**config.mk**
```make
export PLATFORM = ihp-sg13g2
export DESIGN_NAME = secuenciador_banco
export DESIGN_NICKNAME = d
export VERILOG_FILES = /design/src/rtl/secuenciador_pkg.sv /design/src/rtl/secuenciador_banco_decodificador.sv /design/src/rtl/secuenciador_banco.sv
export SDC_FILE = /design/constraint.sdc
export NUM_CORES = 1
export LEC_CHECK = 0
export ABC_AREA = 1
export BUFFER_PORTS_ARGS = -buffer_cell sg13g2_buf_2
export CELL_PAD_IN_SITES_DETAIL_PLACEMENT = 0
export CELL_PAD_IN_SITES_GLOBAL_PLACEMENT = 1
export CORE_ASPECT_RATIO = 0.7
export CORE_UTILIZATION = 36
export CTS_CLUSTER_DIAMETER = 40
export DETAILED_ROUTE_END_ITERATION = 6
export PLACE_DENSITY = 0.82
export SLEW_MARGIN = 20
export SYNTH_ARGS = -nofsm -noshare
export SYNTH_HDL_FRONTEND = slang
export SYNTH_SLANG_ARGS = --single-unit
```
**constraint.sdc**
```tcl
create_clock -name clk -period 2.8 [get_ports clk]
set_input_delay 0.14 -clock clk [delete_from_list [all_inputs] [get_ports clk]]
set_output_delay 0.14 -clock clk [all_outputs]
set_load 0.1 [all_outputs]
```
**src/rtl/secuenciador_pkg.sv**
```systemverilog
// Shared types and constants for the register-file/ALU sequencer:
// FSM states, ALU operation codes, opcode/funct values and register legality.
package secuenciador_pkg;

  typedef enum logic [2:0] {
    ST_IDLE   = 3'd0,
    ST_DECODE = 3'd1,
    ST_READ   = 3'd2,
    ST_EXEC   = 3'd3,
    ST_WB     = 3'd4
  } estado_t;

  typedef enum logic [2:0] {
    ALU_ADD = 3'd0,
    ALU_SUB = 3'd1,
    ALU_AND = 3'd2,
    ALU_OR  = 3'd3,
    ALU_SLT = 3'd4
  } alu_op_t;

  localparam logic [5:0] OPC_RTYPE = 6'h00;
  localparam logic [5:0] OPC_ADDI  = 6'h08;

  localparam logic [5:0] FN_ADD = 6'h20;
  localparam logic [5:0] FN_SUB = 6'h22;
  localparam logic [5:0] FN_AND = 6'h24;
  localparam logic [5:0] FN_OR  = 6'h25;
  localparam logic [5:0] FN_SLT = 6'h2A;

  // Only $zero and $t0..$t5 exist in the attached register file.
  function automatic logic reg_legal(input logic [4:0] idx);
    return (idx == 5'd0) || ((idx >= 5'd8) && (idx <= 5'd13));
  endfunction

endpackage

```
**src/rtl/secuenciador_banco_decodificador.sv**
```systemverilog
// Combinational decoder for the supported R-type subset and addi;
// flags any unsupported opcode, funct or register index as illegal.
module decodificador_instr
  import secuenciador_pkg::*;
#(
  parameter int unsigned DATA_W = 32
) (
  input  logic [DATA_W-1:0] instr,
  output logic [4:0]        rs,
  output logic [4:0]        rt,
  output logic [4:0]        dest,
  output alu_op_t           alu_op,
  output logic              use_imm,
  output logic [DATA_W-1:0] imm_ext,
  output logic              illegal
);

  logic [5:0] opcode;
  logic [5:0] funct;
  logic [4:0] rd;

  assign opcode  = instr[31:26];
  assign funct   = instr[5:0];
  assign rd      = instr[15:11];
  assign rs      = instr[25:21];
  assign rt      = instr[20:16];
  assign imm_ext = {{(DATA_W-16){instr[15]}}, instr[15:0]};

  always_comb begin
    dest    = '0;
    alu_op  = ALU_ADD;
    use_imm = 1'b0;
    illegal = 1'b1;
    case (opcode)
      OPC_RTYPE: begin
        dest    = rd;
        illegal = 1'b0;
        case (funct)
          FN_ADD:  alu_op = ALU_ADD;
          FN_SUB:  alu_op = ALU_SUB;
          FN_AND:  alu_op = ALU_AND;
          FN_OR:   alu_op = ALU_OR;
          FN_SLT:  alu_op = ALU_SLT;
          default: illegal = 1'b1;
        endcase
        if (!(reg_legal(rs) && reg_legal(rt) && reg_legal(rd))) begin
          illegal = 1'b1;
        end
      end
      OPC_ADDI: begin
        dest    = rt;
        alu_op  = ALU_ADD;
        use_imm = 1'b1;
        illegal = !(reg_legal(rs) && reg_legal(rt));
      end
      default: illegal = 1'b1;
    endcase
  end

endmodule

```
**src/rtl/secuenciador_banco.sv**
```systemverilog
// Multi-cycle sequencer: accept, decode, register read, ALU execute, writeback.
// Optional retired-instruction counter enabled by defining SECUENCIADOR_PERF_EN.
module secuenciador_banco
  import secuenciador_pkg::*;
#(
  parameter int unsigned DATA_W      = 32,
  parameter int unsigned ALU_TIMEOUT = 15
) (
  input  logic              clk,
  input  logic              rst,
  input  logic              instr_valid,
  output logic              instr_ready,
  input  logic [DATA_W-1:0] instr,
  output logic [4:0]        rs,
  output logic [4:0]        rt,
  output logic              rf_read_en,
  input  logic [DATA_W-1:0] dato_A,
  input  logic [DATA_W-1:0] dato_B,
  output logic [DATA_W-1:0] alu_a,
  output logic [DATA_W-1:0] alu_b,
  output logic [2:0]        alu_op,
  output logic              alu_start,
  input  logic              alu_done,
  input  logic [DATA_W-1:0] alu_result,
  output logic [4:0]        write_reg,
  output logic [DATA_W-1:0] write_data,
  output logic              rf_write_en,
`ifdef SECUENCIADOR_PERF_EN
  output logic [15:0]       retired,
`endif
  output logic              busy,
  output logic              error
);

  localparam int unsigned CNT_W = $clog2(ALU_TIMEOUT + 1);

  estado_t           state_q, state_d;
  logic [DATA_W-1:0] instr_q, instr_d;
  logic [4:0]        rs_q, rs_d;
  logic [4:0]        rt_q, rt_d;
  logic [4:0]        write_reg_q, write_reg_d;
  alu_op_t           alu_op_q, alu_op_d;
  logic [DATA_W-1:0] alu_a_q, alu_a_d;
  logic [DATA_W-1:0] alu_b_q, alu_b_d;
  logic [DATA_W-1:0] write_data_q, write_data_d;
  logic [CNT_W-1:0]  cnt_q, cnt_d;
`ifdef SECUENCIADOR_PERF_EN
  logic [15:0]       retired_q, retired_d;
`endif

  logic [4:0]        dec_rs;
  logic [4:0]        dec_rt;
  logic [4:0]        dec_dest;
  alu_op_t           dec_alu_op;
  logic              dec_use_imm;
  logic [DATA_W-1:0] dec_imm;
  logic              dec_illegal;

  // Decodes the latched word, which stays stable until the next accept.
  decodificador_instr #(
    .DATA_W (DATA_W)
  ) u_dec (
    .instr   (instr_q),
    .rs      (dec_rs),
    .rt      (dec_rt),
    .dest    (dec_dest),
    .alu_op  (dec_alu_op),
    .use_imm (dec_use_imm),
    .imm_ext (dec_imm),
    .illegal (dec_illegal)
  );

  always_ff @(posedge clk or posedge rst) begin
    if (rst) begin
      state_q      <= ST_IDLE;
      instr_q      <= '0;
      rs_q         <= '0;
      rt_q         <= '0;
      write_reg_q  <= '0;
      alu_op_q     <= ALU_ADD;
      alu_a_q      <= '0;
      alu_b_q      <= '0;
      write_data_q <= '0;
      cnt_q        <= '0;
`ifdef SECUENCIADOR_PERF_EN
      retired_q    <= '0;
`endif
    end else begin
      state_q      <= state_d;
      instr_q      <= instr_d;
      rs_q         <= rs_d;
      rt_q         <= rt_d;
      write_reg_q  <= write_reg_d;
      alu_op_q     <= alu_op_d;
      alu_a_q      <= alu_a_d;
      alu_b_q      <= alu_b_d;
      write_data_q <= write_data_d;
      cnt_q        <= cnt_d;
`ifdef SECUENCIADOR_PERF_EN
      retired_q    <= retired_d;
`endif
    end
  end

  always_comb begin
    state_d      = state_q;
    instr_d      = instr_q;
    rs_d         = rs_q;
    rt_d         = rt_q;
    write_reg_d  = write_reg_q;
    alu_op_d     = alu_op_q;
    alu_a_d      = alu_a_q;
    alu_b_d      = alu_b_q;
    write_data_d = write_data_q;
    cnt_d        = cnt_q;
`ifdef SECUENCIADOR_PERF_EN
    retired_d    = retired_q;
`endif
    instr_ready  = 1'b0;
    rf_read_en   = 1'b0;
    alu_start    = 1'b0;
    rf_write_en  = 1'b0;
    error        = 1'b0;

    case (state_q)
      ST_IDLE: begin
        instr_ready = 1'b1;
        if (instr_valid) begin
          instr_d = instr;
          state_d = ST_DECODE;
        end
      end
      ST_DECODE: begin
        if (dec_illegal) begin
          error   = 1'b1;
          state_d = ST_IDLE;
        end else begin
          rs_d        = dec_rs;
          rt_d        = dec_rt;
          write_reg_d = dec_dest;
          alu_op_d    = dec_alu_op;
          state_d     = ST_READ;
        end
      end
      ST_READ: begin
        rf_read_en = 1'b1;
        alu_a_d    = dato_A;
        alu_b_d    = dec_use_imm ? dec_imm : dato_B;
        cnt_d      = '0;
        state_d    = ST_EXEC;
      end
      ST_EXEC: begin
        // The counter is cleared on entry, so zero marks the first EXEC cycle.
        alu_start = (cnt_q == '0);
        if (alu_done) begin
          write_data_d = alu_result;
          cnt_d        = '0;
          state_d      = ST_WB;
        end else if (cnt_q == CNT_W'(ALU_TIMEOUT - 1)) begin
          error   = 1'b1;
          cnt_d   = '0;
          state_d = ST_IDLE;
        end else begin
          cnt_d = cnt_q + CNT_W'(1);
        end
      end
      ST_WB: begin
        rf_write_en = (write_reg_q != 5'd0);
`ifdef SECUENCIADOR_PERF_EN
        retired_d   = retired_q + 16'd1;
`endif
        state_d     = ST_IDLE;
      end
      default: state_d = ST_IDLE;
    endcase
  end

  assign busy       = (state_q != ST_IDLE);
  assign rs         = rs_q;
  assign rt         = rt_q;
  assign write_reg  = write_reg_q;
  assign alu_op     = alu_op_q;
  assign alu_a      = alu_a_q;
  assign alu_b      = alu_b_q;
  assign write_data = write_data_q;
`ifdef SECUENCIADOR_PERF_EN
  assign retired    = retired_q;
`endif

endmodule

```
* Word level (Yosys, flattened, before mapping)
Index checks and enable logic that the tools add are counted.
** Storage, ports and cells
- Bits of input ports :: 132
- Register bits after elaboration :: 153
- Word-level logic and storage cells :: 78
- Output and inout bits :: 120
** Cells by class
- Eq/ne operators :: 13
- Muxes and demuxes :: 24
- $add $sub $neg :: 1
- Reduce and logical (&&, ||, !) cells :: 23
- Magnitude comparators :: 6
- Bitwise logic cells :: 1
** Operators by type and width (number)
- 32-bit two-way mux :: 1
- 6-bit == test, second input constant :: 5
- 3-bit one-hot mux with 4 select lines :: 2
- 5-bit by 4-bit >= comparator with 1-bit output, second input constant :: 3
- 5-bit by 4-bit <= comparator with 1-bit output, second input constant :: 3
- 5-bit zero test :: 3
- 3-bit two-way mux :: 4
- 1-bit two-way mux :: 10
- 5-bit one-hot mux with 2 select lines :: 1
- 4-bit two-way mux :: 2
- 4-bit one-hot mux with 2 select lines :: 1
- 2-bit AND reduction :: 4
- 3-bit by 2-bit == test with 1-bit output, second input constant :: 2
- 6-bit by 4-bit == test with 1-bit output, second input constant :: 1
- 6-bit zero test :: 1
- 1-bit logical AND :: 5
- 5-bit nonzero test :: 1
- 5-bit OR reduction :: 1
- 4-bit by 1-bit adder with 4-bit output, second input constant :: 1
- 4-bit == test, second input constant :: 1
- 4-bit zero test :: 1
- 1-bit one-hot mux with 2 select lines :: 2
- 3-bit by 1-bit == test with 1-bit output, second input constant :: 1
- 3-bit == test, second input constant :: 1
- other kinds (9) :: 11

* Logic depth before layout (Yosys ltp)
Gate-level depths: netlist (run 1).
- Depth in word-level cells :: 9
- Depth in mapped cells :: 12
- Depth with buffers taken out :: 9

* Hierarchy
A second synthesis (run 1) with hierarchy kept.
** Unflattened totals
- Cells, all modules :: 755
- Area, all modules :: 13092.7 um^2
** By module, submodules not included
- secuenciador_banco :: area each 12229.1 um^2, cells each 649, instances 1, sequential area each 7495.3 um^2
- decodificador_instr :: area each 863.7 um^2, cells each 106, instances 1, sequential area each 0.0 um^2

* Least setup slack after synthesis (run 1)
Ideal clock, no wire load.
- Kind :: flip-flop to output port
- Start point :: reg write_reg_q[2], in the netlist write_reg[2]
- End point :: out rf_write_en
- Setup slack :: 749 ps
- Arrival time :: 1911 ps
- Stages on the path, launching flop included :: 4
- Data required time :: 2660 ps
- Cell sequence :: dfrbpq_1 -> nand2b_1 -> nor4_1 -> nor4_1
** On the way
- Cells in the longest elaborated chain, start to end :: 2
** RTL lines
- start, declared :: RTL line secuenciador_banco.sv:41 : logic [4:0] write_reg_q, write_reg_d;
- start signal, assigned :: RTL line secuenciador_banco.sv:93 : write_reg_q <= write_reg_d;
- 5-bit nonzero test :: RTL line secuenciador_banco.sv:168 : rf_write_en = (write_reg_q != 5'd0);
- 1-bit two-way mux :: RTL line secuenciador_banco.sv:125 : case (state_q)
- end, declared :: RTL line secuenciador_banco.sv:27 : output logic rf_write_en,
Every way passes these cells.

* Worst setup path after layout (run 1)
- Start point :: reg state_q[0]
- End point :: reg alu_b_q[3], in the netlist alu_b[3]
** On the way
- Cells in the longest elaborated chain, start to end :: 1
** RTL lines
- start, declared :: RTL line secuenciador_banco.sv:37 : estado_t state_q, state_d;
- start signal, assigned :: RTL line secuenciador_banco.sv:89 : state_q <= state_d;
- 3-bit by 2-bit == test with 1-bit output :: RTL line secuenciador_banco.sv:125
- end signal, assigned :: RTL line secuenciador_banco.sv:96 : alu_b_q <= alu_b_d;
- end, declared :: RTL line secuenciador_banco.sv:44 : logic [DATA_W-1:0] alu_b_q, alu_b_d;
Every way passes these cells.
A chain may end at the register's enable or synchronous reset.

==> out/qor.txt, run 1 <==
first-pass GRT wire length - 45200 µm
CTS tree - built
crit path max fanout - 8
Slew @ Worst Pin - 0.284 ns
root buffer cell - buf_8
Worst setup SP type - flop
placer's final routability congestion estimate - 0.526
Ys Warns - 1
vias after detailed routing - 5595
Nets - 1156
Fillers - 1599
Avg WL per Cell - 29.9 µm
CTS Buf Count - 49
smallest setup slack after layout - 1.14 ns
Setup Viol. Count Final - 0
failing checks - fanout limit
Final HPWL DP - 22000 µm
vias in the first global route - 6076
flops & latches, synth - 153
grt total ovfl - 0
status - finished with violations
share of cells above drive strength 1 - 0.313
MaxCap Viol Count - 0
WHS - 0.0242 ns
multi-input combinational cell area - 3680 µm²
All-Layer GR Usage - 0.0853
Tap Count - 0
commonest non-fill, non-tap cells in the layout - 251 x buf_2, 153 x dfrbpq_1, 127 x dlygate4sd3_1
post-route minimum period - 1.66 ns
HP Class - primary input to flop
WS Path Type - flop to flop
antenna violations before repair - 0
P per Cell Area - 636 nW/µm²
Setup TNS - 0 ns
worst clock skew - 0.00485 ns
Die Area - 46900 µm²
Post-Synthesis Cells - 564
clk slew on worst S/H paths - 0.03 ns
I/O Pins - 252
largest net degree at the start of global routing - 17
Longest Clk Path Bufs - 3
worst path required time - 3.04 ns
sequential fraction of the synthesis area - 0.634
Fin. Hold Viols - 0
fmax - 0.604 GHz
P&R area growth vs syn - 50.9%
Slew Limit Fails - 0
unrepaired setup endpoints after global routing - false
syn_area_per_cell - 21.0 µm²
period utilization - 0.591
FF+latch area - 7500 µm²
post-route ant nets - 0
Netlist cell types - 24
Initial Util - 0.371
commonest non-fill, non-tap cell in the layout - buf_2
Cell Area, Synth - 11800 µm²
Worst EP arrival - 1.89 ns
crit end category - flop
post-layout util - 0.560
n_diodes - 0
number of max-fanout violations in the final report - 1
row count - 39
number of I/O port buffers - 251
Synth Net Count - 696
number of setup buffers added after CTS - 0
CORE AREA - 31800 µm²
WL final - 30700 µm
drt initial violations - 190
Die X - 252 µm
Slew HR - 0.887
pre-CTS setup slack - 1.14 ns
router iterations before antenna repair - 4
DRC Markers - 0
Num Clock Sinks - 153
chip height - 187 µm
Peak VDD IR - 6.71 mV
worst skew pair latency - 0.37 ns
H-tree depth - 5
Via density - 5.44
Pleak - 1050 nW
critical path, cell delays in order, from the launching register on:
cell	delay, ns
dfrbpq_1	0.19
nor2_1	0.07
inv_1	0.06
nor2_1	0.23
inv_1	0.19
buf_1	0.15
buf_1	0.15
buf_1	0.15
buf_1	0.16
a21oi_1	0.11
a22oi_1	0.06
cell type report:
cell class | count | area share
Multi-Input combinational cell | 322 | 0.206
Inverter | 58 | 0.0178
Clock buffer | 49 | 0.0843
Sequential cell | 153 | 0.420
Clock inverter | 7 | 0.00214
Timing Repair Buffer | 440 | 0.269
cells in the mapped netlist (all sizes together):
library cell,instances,area (µm²)
mux2,87,1580
nand2b,3,27.2
nor2b,5,49.0
buf,31,327
nor2,28,218
nor4,3,32.7
and3,1,12.7
nor3,3,41.7
a22oi,33,358
o21ai,5,45.4
dfrbpq,153,7500
nand3,16,145
a21oi,33,305
nand2,89,693
nand4,16,174
inv,58,316
cell families (layout without fill, tap and decap cells):
logic type | count (synthesis) | in the layout | synth area share
AOI/OAI and AO/OA | 71 | 71 | 0.0599
muxes | 87 | 87 | 0.134
DFF | 153 | 153 | 0.634
and+or+nand+nor | 164 | 164 | 0.118
buffers and inverters | 89 | 554 | 0.0544
final timing paths:
kind                                        start                     to  slack [ns]  cells past startpoint
min reg2reg                     rs[4]$_DFFE_PP0P_      rs[4]$_DFFE_PP0P_        0.27                      1
max reg2reg                state_q[0]$_DFFE_PP0P_   alu_b[3]$_DFFE_PP0P_        1.14                     10
max in group asynchronous                     rst  alu_a[27]$_DFFE_PP0P_        1.81                      6
min                                    dato_B[11]  alu_b[11]$_DFFE_PP0P_        0.02                      3
min in group asynchronous                     rst  alu_b[28]$_DFFE_PP0P_        0.04                      2
max                        state_q[0]$_DFFE_PP0P_   alu_b[3]$_DFFE_PP0P_        1.14                     10
metrics by stage:
step                power (mW)  instance area (µm²)  std cells
CTS                       11.4                17800       1029
detailed placement        8.77                14200        846
global route              11.7                17800       1029
floorplan                 7.84                11800        564
global placement          8.74                14200        846
finish                    11.3                17800       1029
power breakdown:
part	internal (mW)	total (mW)	switching [mW]
sequential	4.25	4.62	0.376
clock	1.70	2.46	0.758
combinational	1.05	4.26	3.21
repair_timing:
item                      in CTS  in global routing
resized for setup              0                  0
hold endpoints to repair     127                  0
hold buffers                 127                  0
layer usage:
metal / track usage / up-vias / wire (µm)
Metal3: 0.141 / 62 / 14000
Metal1: - / 2952 / -
Metal5: 0 / - / 30
Metal2: 0.207 / 2572 / 16500
Metal4: 0.000282 / 9 / 221
No activity file was read; power rests on OpenSTA's default activity.
==> run 2: changes to the inputs <==
==> constraint.sdc (replaced) <==
create_clock -name clk -period 1.5 [get_ports clk]
set_input_delay 0.075 -clock clk [delete_from_list [all_inputs] [get_ports clk]]
set_output_delay 0.075 -clock clk [all_outputs]
set_load 0.1 [all_outputs]
==> run 2 against run 1 <==
Effect of this change:
- via count increased by 4.1%
- highest routed layer unchanged
- total power increased by 88%
- critical endpoint is now error
- setup slack got worse by 1.1 ns
- the run still ends with fanout limit unresolved
- critical path type is now flop to primary output
- die area unchanged
- combinational power increased by 90%
==> out/qor.txt, run 2 (synthesis results as in run 1) <==
status - finished with violations
failing checks - fanout limit
CTS Buf Count - 49 (unchanged)
Die Area - 46900 µm² (unchanged)
period utilization - 0.978
Longest Clk Path Bufs - 3 (unchanged)
CP dominant cell by count - inv_1
vias in the first global route - 6380 (+5.0%)
commonest non-fill, non-tap cells in the layout - 262 x buf_2, 153 x dfrbpq_1, 131 x dlygate4sd3_1
FF-to-FF Start - instr_q[28]$_DFFE_PP0P_
Slew Limit Fails - 0 (unchanged)
smallest setup slack after layout - 0.0330 ns (-1.11 ns)
Crit path max-delay family - simple AND/OR/NAND/NOR gates
worst clock skew - 0.00752 ns (+0.00267 ns)
R2R depth - 8 (-2)
number of max-fanout violations in the final report - 1 (unchanged)
I/O Pins - 252 (unchanged)
post-route minimum period - 1.47 ns
root buffer cell - buf_8
CORE AREA - 31800 µm² (unchanged)
Final HPWL DP - 21900 µm (-0.40%)
Crit path largest cell delay - 0.21 ns (-0.02 ns)
MaxCap Viol Count - 0 (unchanged)
Hold Path Origin - instr[2]
share of cells above drive strength 1 - 0.335 (+0.0223)
drt initial violations - 256 (+35%)
post-route ant nets - 0 (unchanged)
Slew HR - 0.903 (+0.0166)
Fin. Hold Viols - 0 (unchanged)
Num Clock Sinks - 153 (unchanged)
crit end category - primary output
Worst setup SP type - flop
Tap Count - 0 (unchanged)
Via density - 5.55 (+2.0%)
critical path cell sequence - inv_1 > nor2_2 > nand2_2 > nor2_1 > inv_1 > o21ai_1 > buf_16
Setup Viol. Count Final - 0 (unchanged)
fmax - 0.682 GHz
commonest non-fill, non-tap cell in the layout - buf_2
placer's final routability congestion estimate - 0.529 (+0.47%)
P per Cell Area - 1170 nW/µm² (+84%)
router iterations before antenna repair - 4 (unchanged)
chip height - 187 µm (unchanged)
number of I/O port buffers - 251 (unchanged)
Setup TNS - 0 ns (unchanged)
n_diodes - 0 (unchanged)
row count - 39 (unchanged)
Worst EP arrival - 1.39 ns (-0.50 ns)
Peak VDD IR - 37.5 mV (+460%)
WS Path Type - flop to primary output
Initial Util - 0.371 (unchanged)
Stages on worst setup path - 7 (-3)
worst skew pair latency - 0.37 ns (about the same)
CTS tree - built
first-pass GRT wire length - 46700 µm (+3.2%)
DP Area - 14500 µm² (+1.9%)
Avg WL per Cell - 30.3 µm (+1.4%)
hold depth - 4 (+1)
Slowest cell on crit path - dfrbpq_1
worst path required time - 1.42 ns (-1.62 ns)
grt total ovfl - 0 (unchanged)
unrepaired setup endpoints after global routing - true
pre-CTS setup slack - 0.142 ns (-1.00 ns)
H-tree depth - 5 (unchanged)
Slew @ Worst Pin - 0.242 ns (-0.0417 ns)
CP startpoint - state_q[1]$_DFFE_PP0P_
DRC Markers - 0 (unchanged)
crit path max fanout - 5 (-3)
final instance area - 18200 µm² (+2.1%)
antenna violations before repair - 0 (unchanged)
clk slew on worst S/H paths - 0.03 ns (about the same)
vias after detailed routing - 5825 (+4.1%)
Nets - 1177 (+1.8%)
largest net degree at the start of global routing - 17 (unchanged)
Die X - 252 µm (unchanged)
HP Class - primary input to flop
WHS - 0.250 ns (+0.226 ns)
P&R area growth vs syn - 54.1%
All-Layer GR Usage - 0.0882 (+0.00290)
WL final - 31800 µm (+3.5%)
CP Buf/Inv Count - 3 (-3)
post-layout util - 0.572 (+0.0119)
Pleak - 1030 nW (-1.2%)
## run 2: tightest hold or removal path: stages
cell and delay [ns]:
dlygate4sd3_1 0.34, buf_2 0.07, nor2_1 0.03, a21oi_1 0.03
## run 2: report_power, final
part	internal, mW	switching (mW)	total [mW]
combinational	2.06	6.03	8.09
sequential	7.93	0.722	8.65
clock	3.17	1.41	4.59
total	13.2	8.17	21.3
## run 2: final cells by class
class,instances,area (µm²)
inverter,58,323
timing repair buffer,461,5120
fill,1573,13600
sequential,153,7500
multi-input combinational,322,3740
clock buffer,49,1500
clock inverter,7,38.1
## run 2: worst paths after layout
| kind | endpoint | slack [ns] |
|---|---|---|
| worst max-delay path | error | 0.03 |
| worst min-delay path | instr_q[2]$_DFFE_PP0P_ | 0.25 |
| worst max register to register | alu_b[7]$_DFFE_PP0P_ | 0.19 |
| worst min register to register | rs[4]$_DFFE_PP0P_ | 0.28 |
| max in group asynchronous | alu_b[28]$_DFFE_PP0P_ | 0.61 |
| min in group asynchronous | alu_a[17]$_DFFE_PP0P_ | 0.35 |
## run 2: per-layer routing
metal	vias up	track usage	wire, µm
Metal5	-	0	4
Metal4	2	0.000376	641
Metal3	102	0.146	14500
Metal2	2716	0.213	16600
Metal1	3005	-	-
## run 2: timing repair
| action | 4_1_cts | 5_1_grt |
|---|---|---|
| hold buffers | 131 | 0 |
| pin swaps | 0 | 2 |
| setup endpoints to repair | 2 | 6 |
| setup buffers | 1 | 1 |
| gates resized for setup | 3 | 6 |
| endpoints found under the hold margin | 131 | 0 |
## run 2: stage by stage
stage | instances | total power, mW
after global routing | 1050 | 22.0
final | 1050 | 21.3
after detailed placement | 861 | 16.5
after floorplan | 564 | 14.6
after CTS | 1049 | 21.3
after global placement | 861 | 16.4
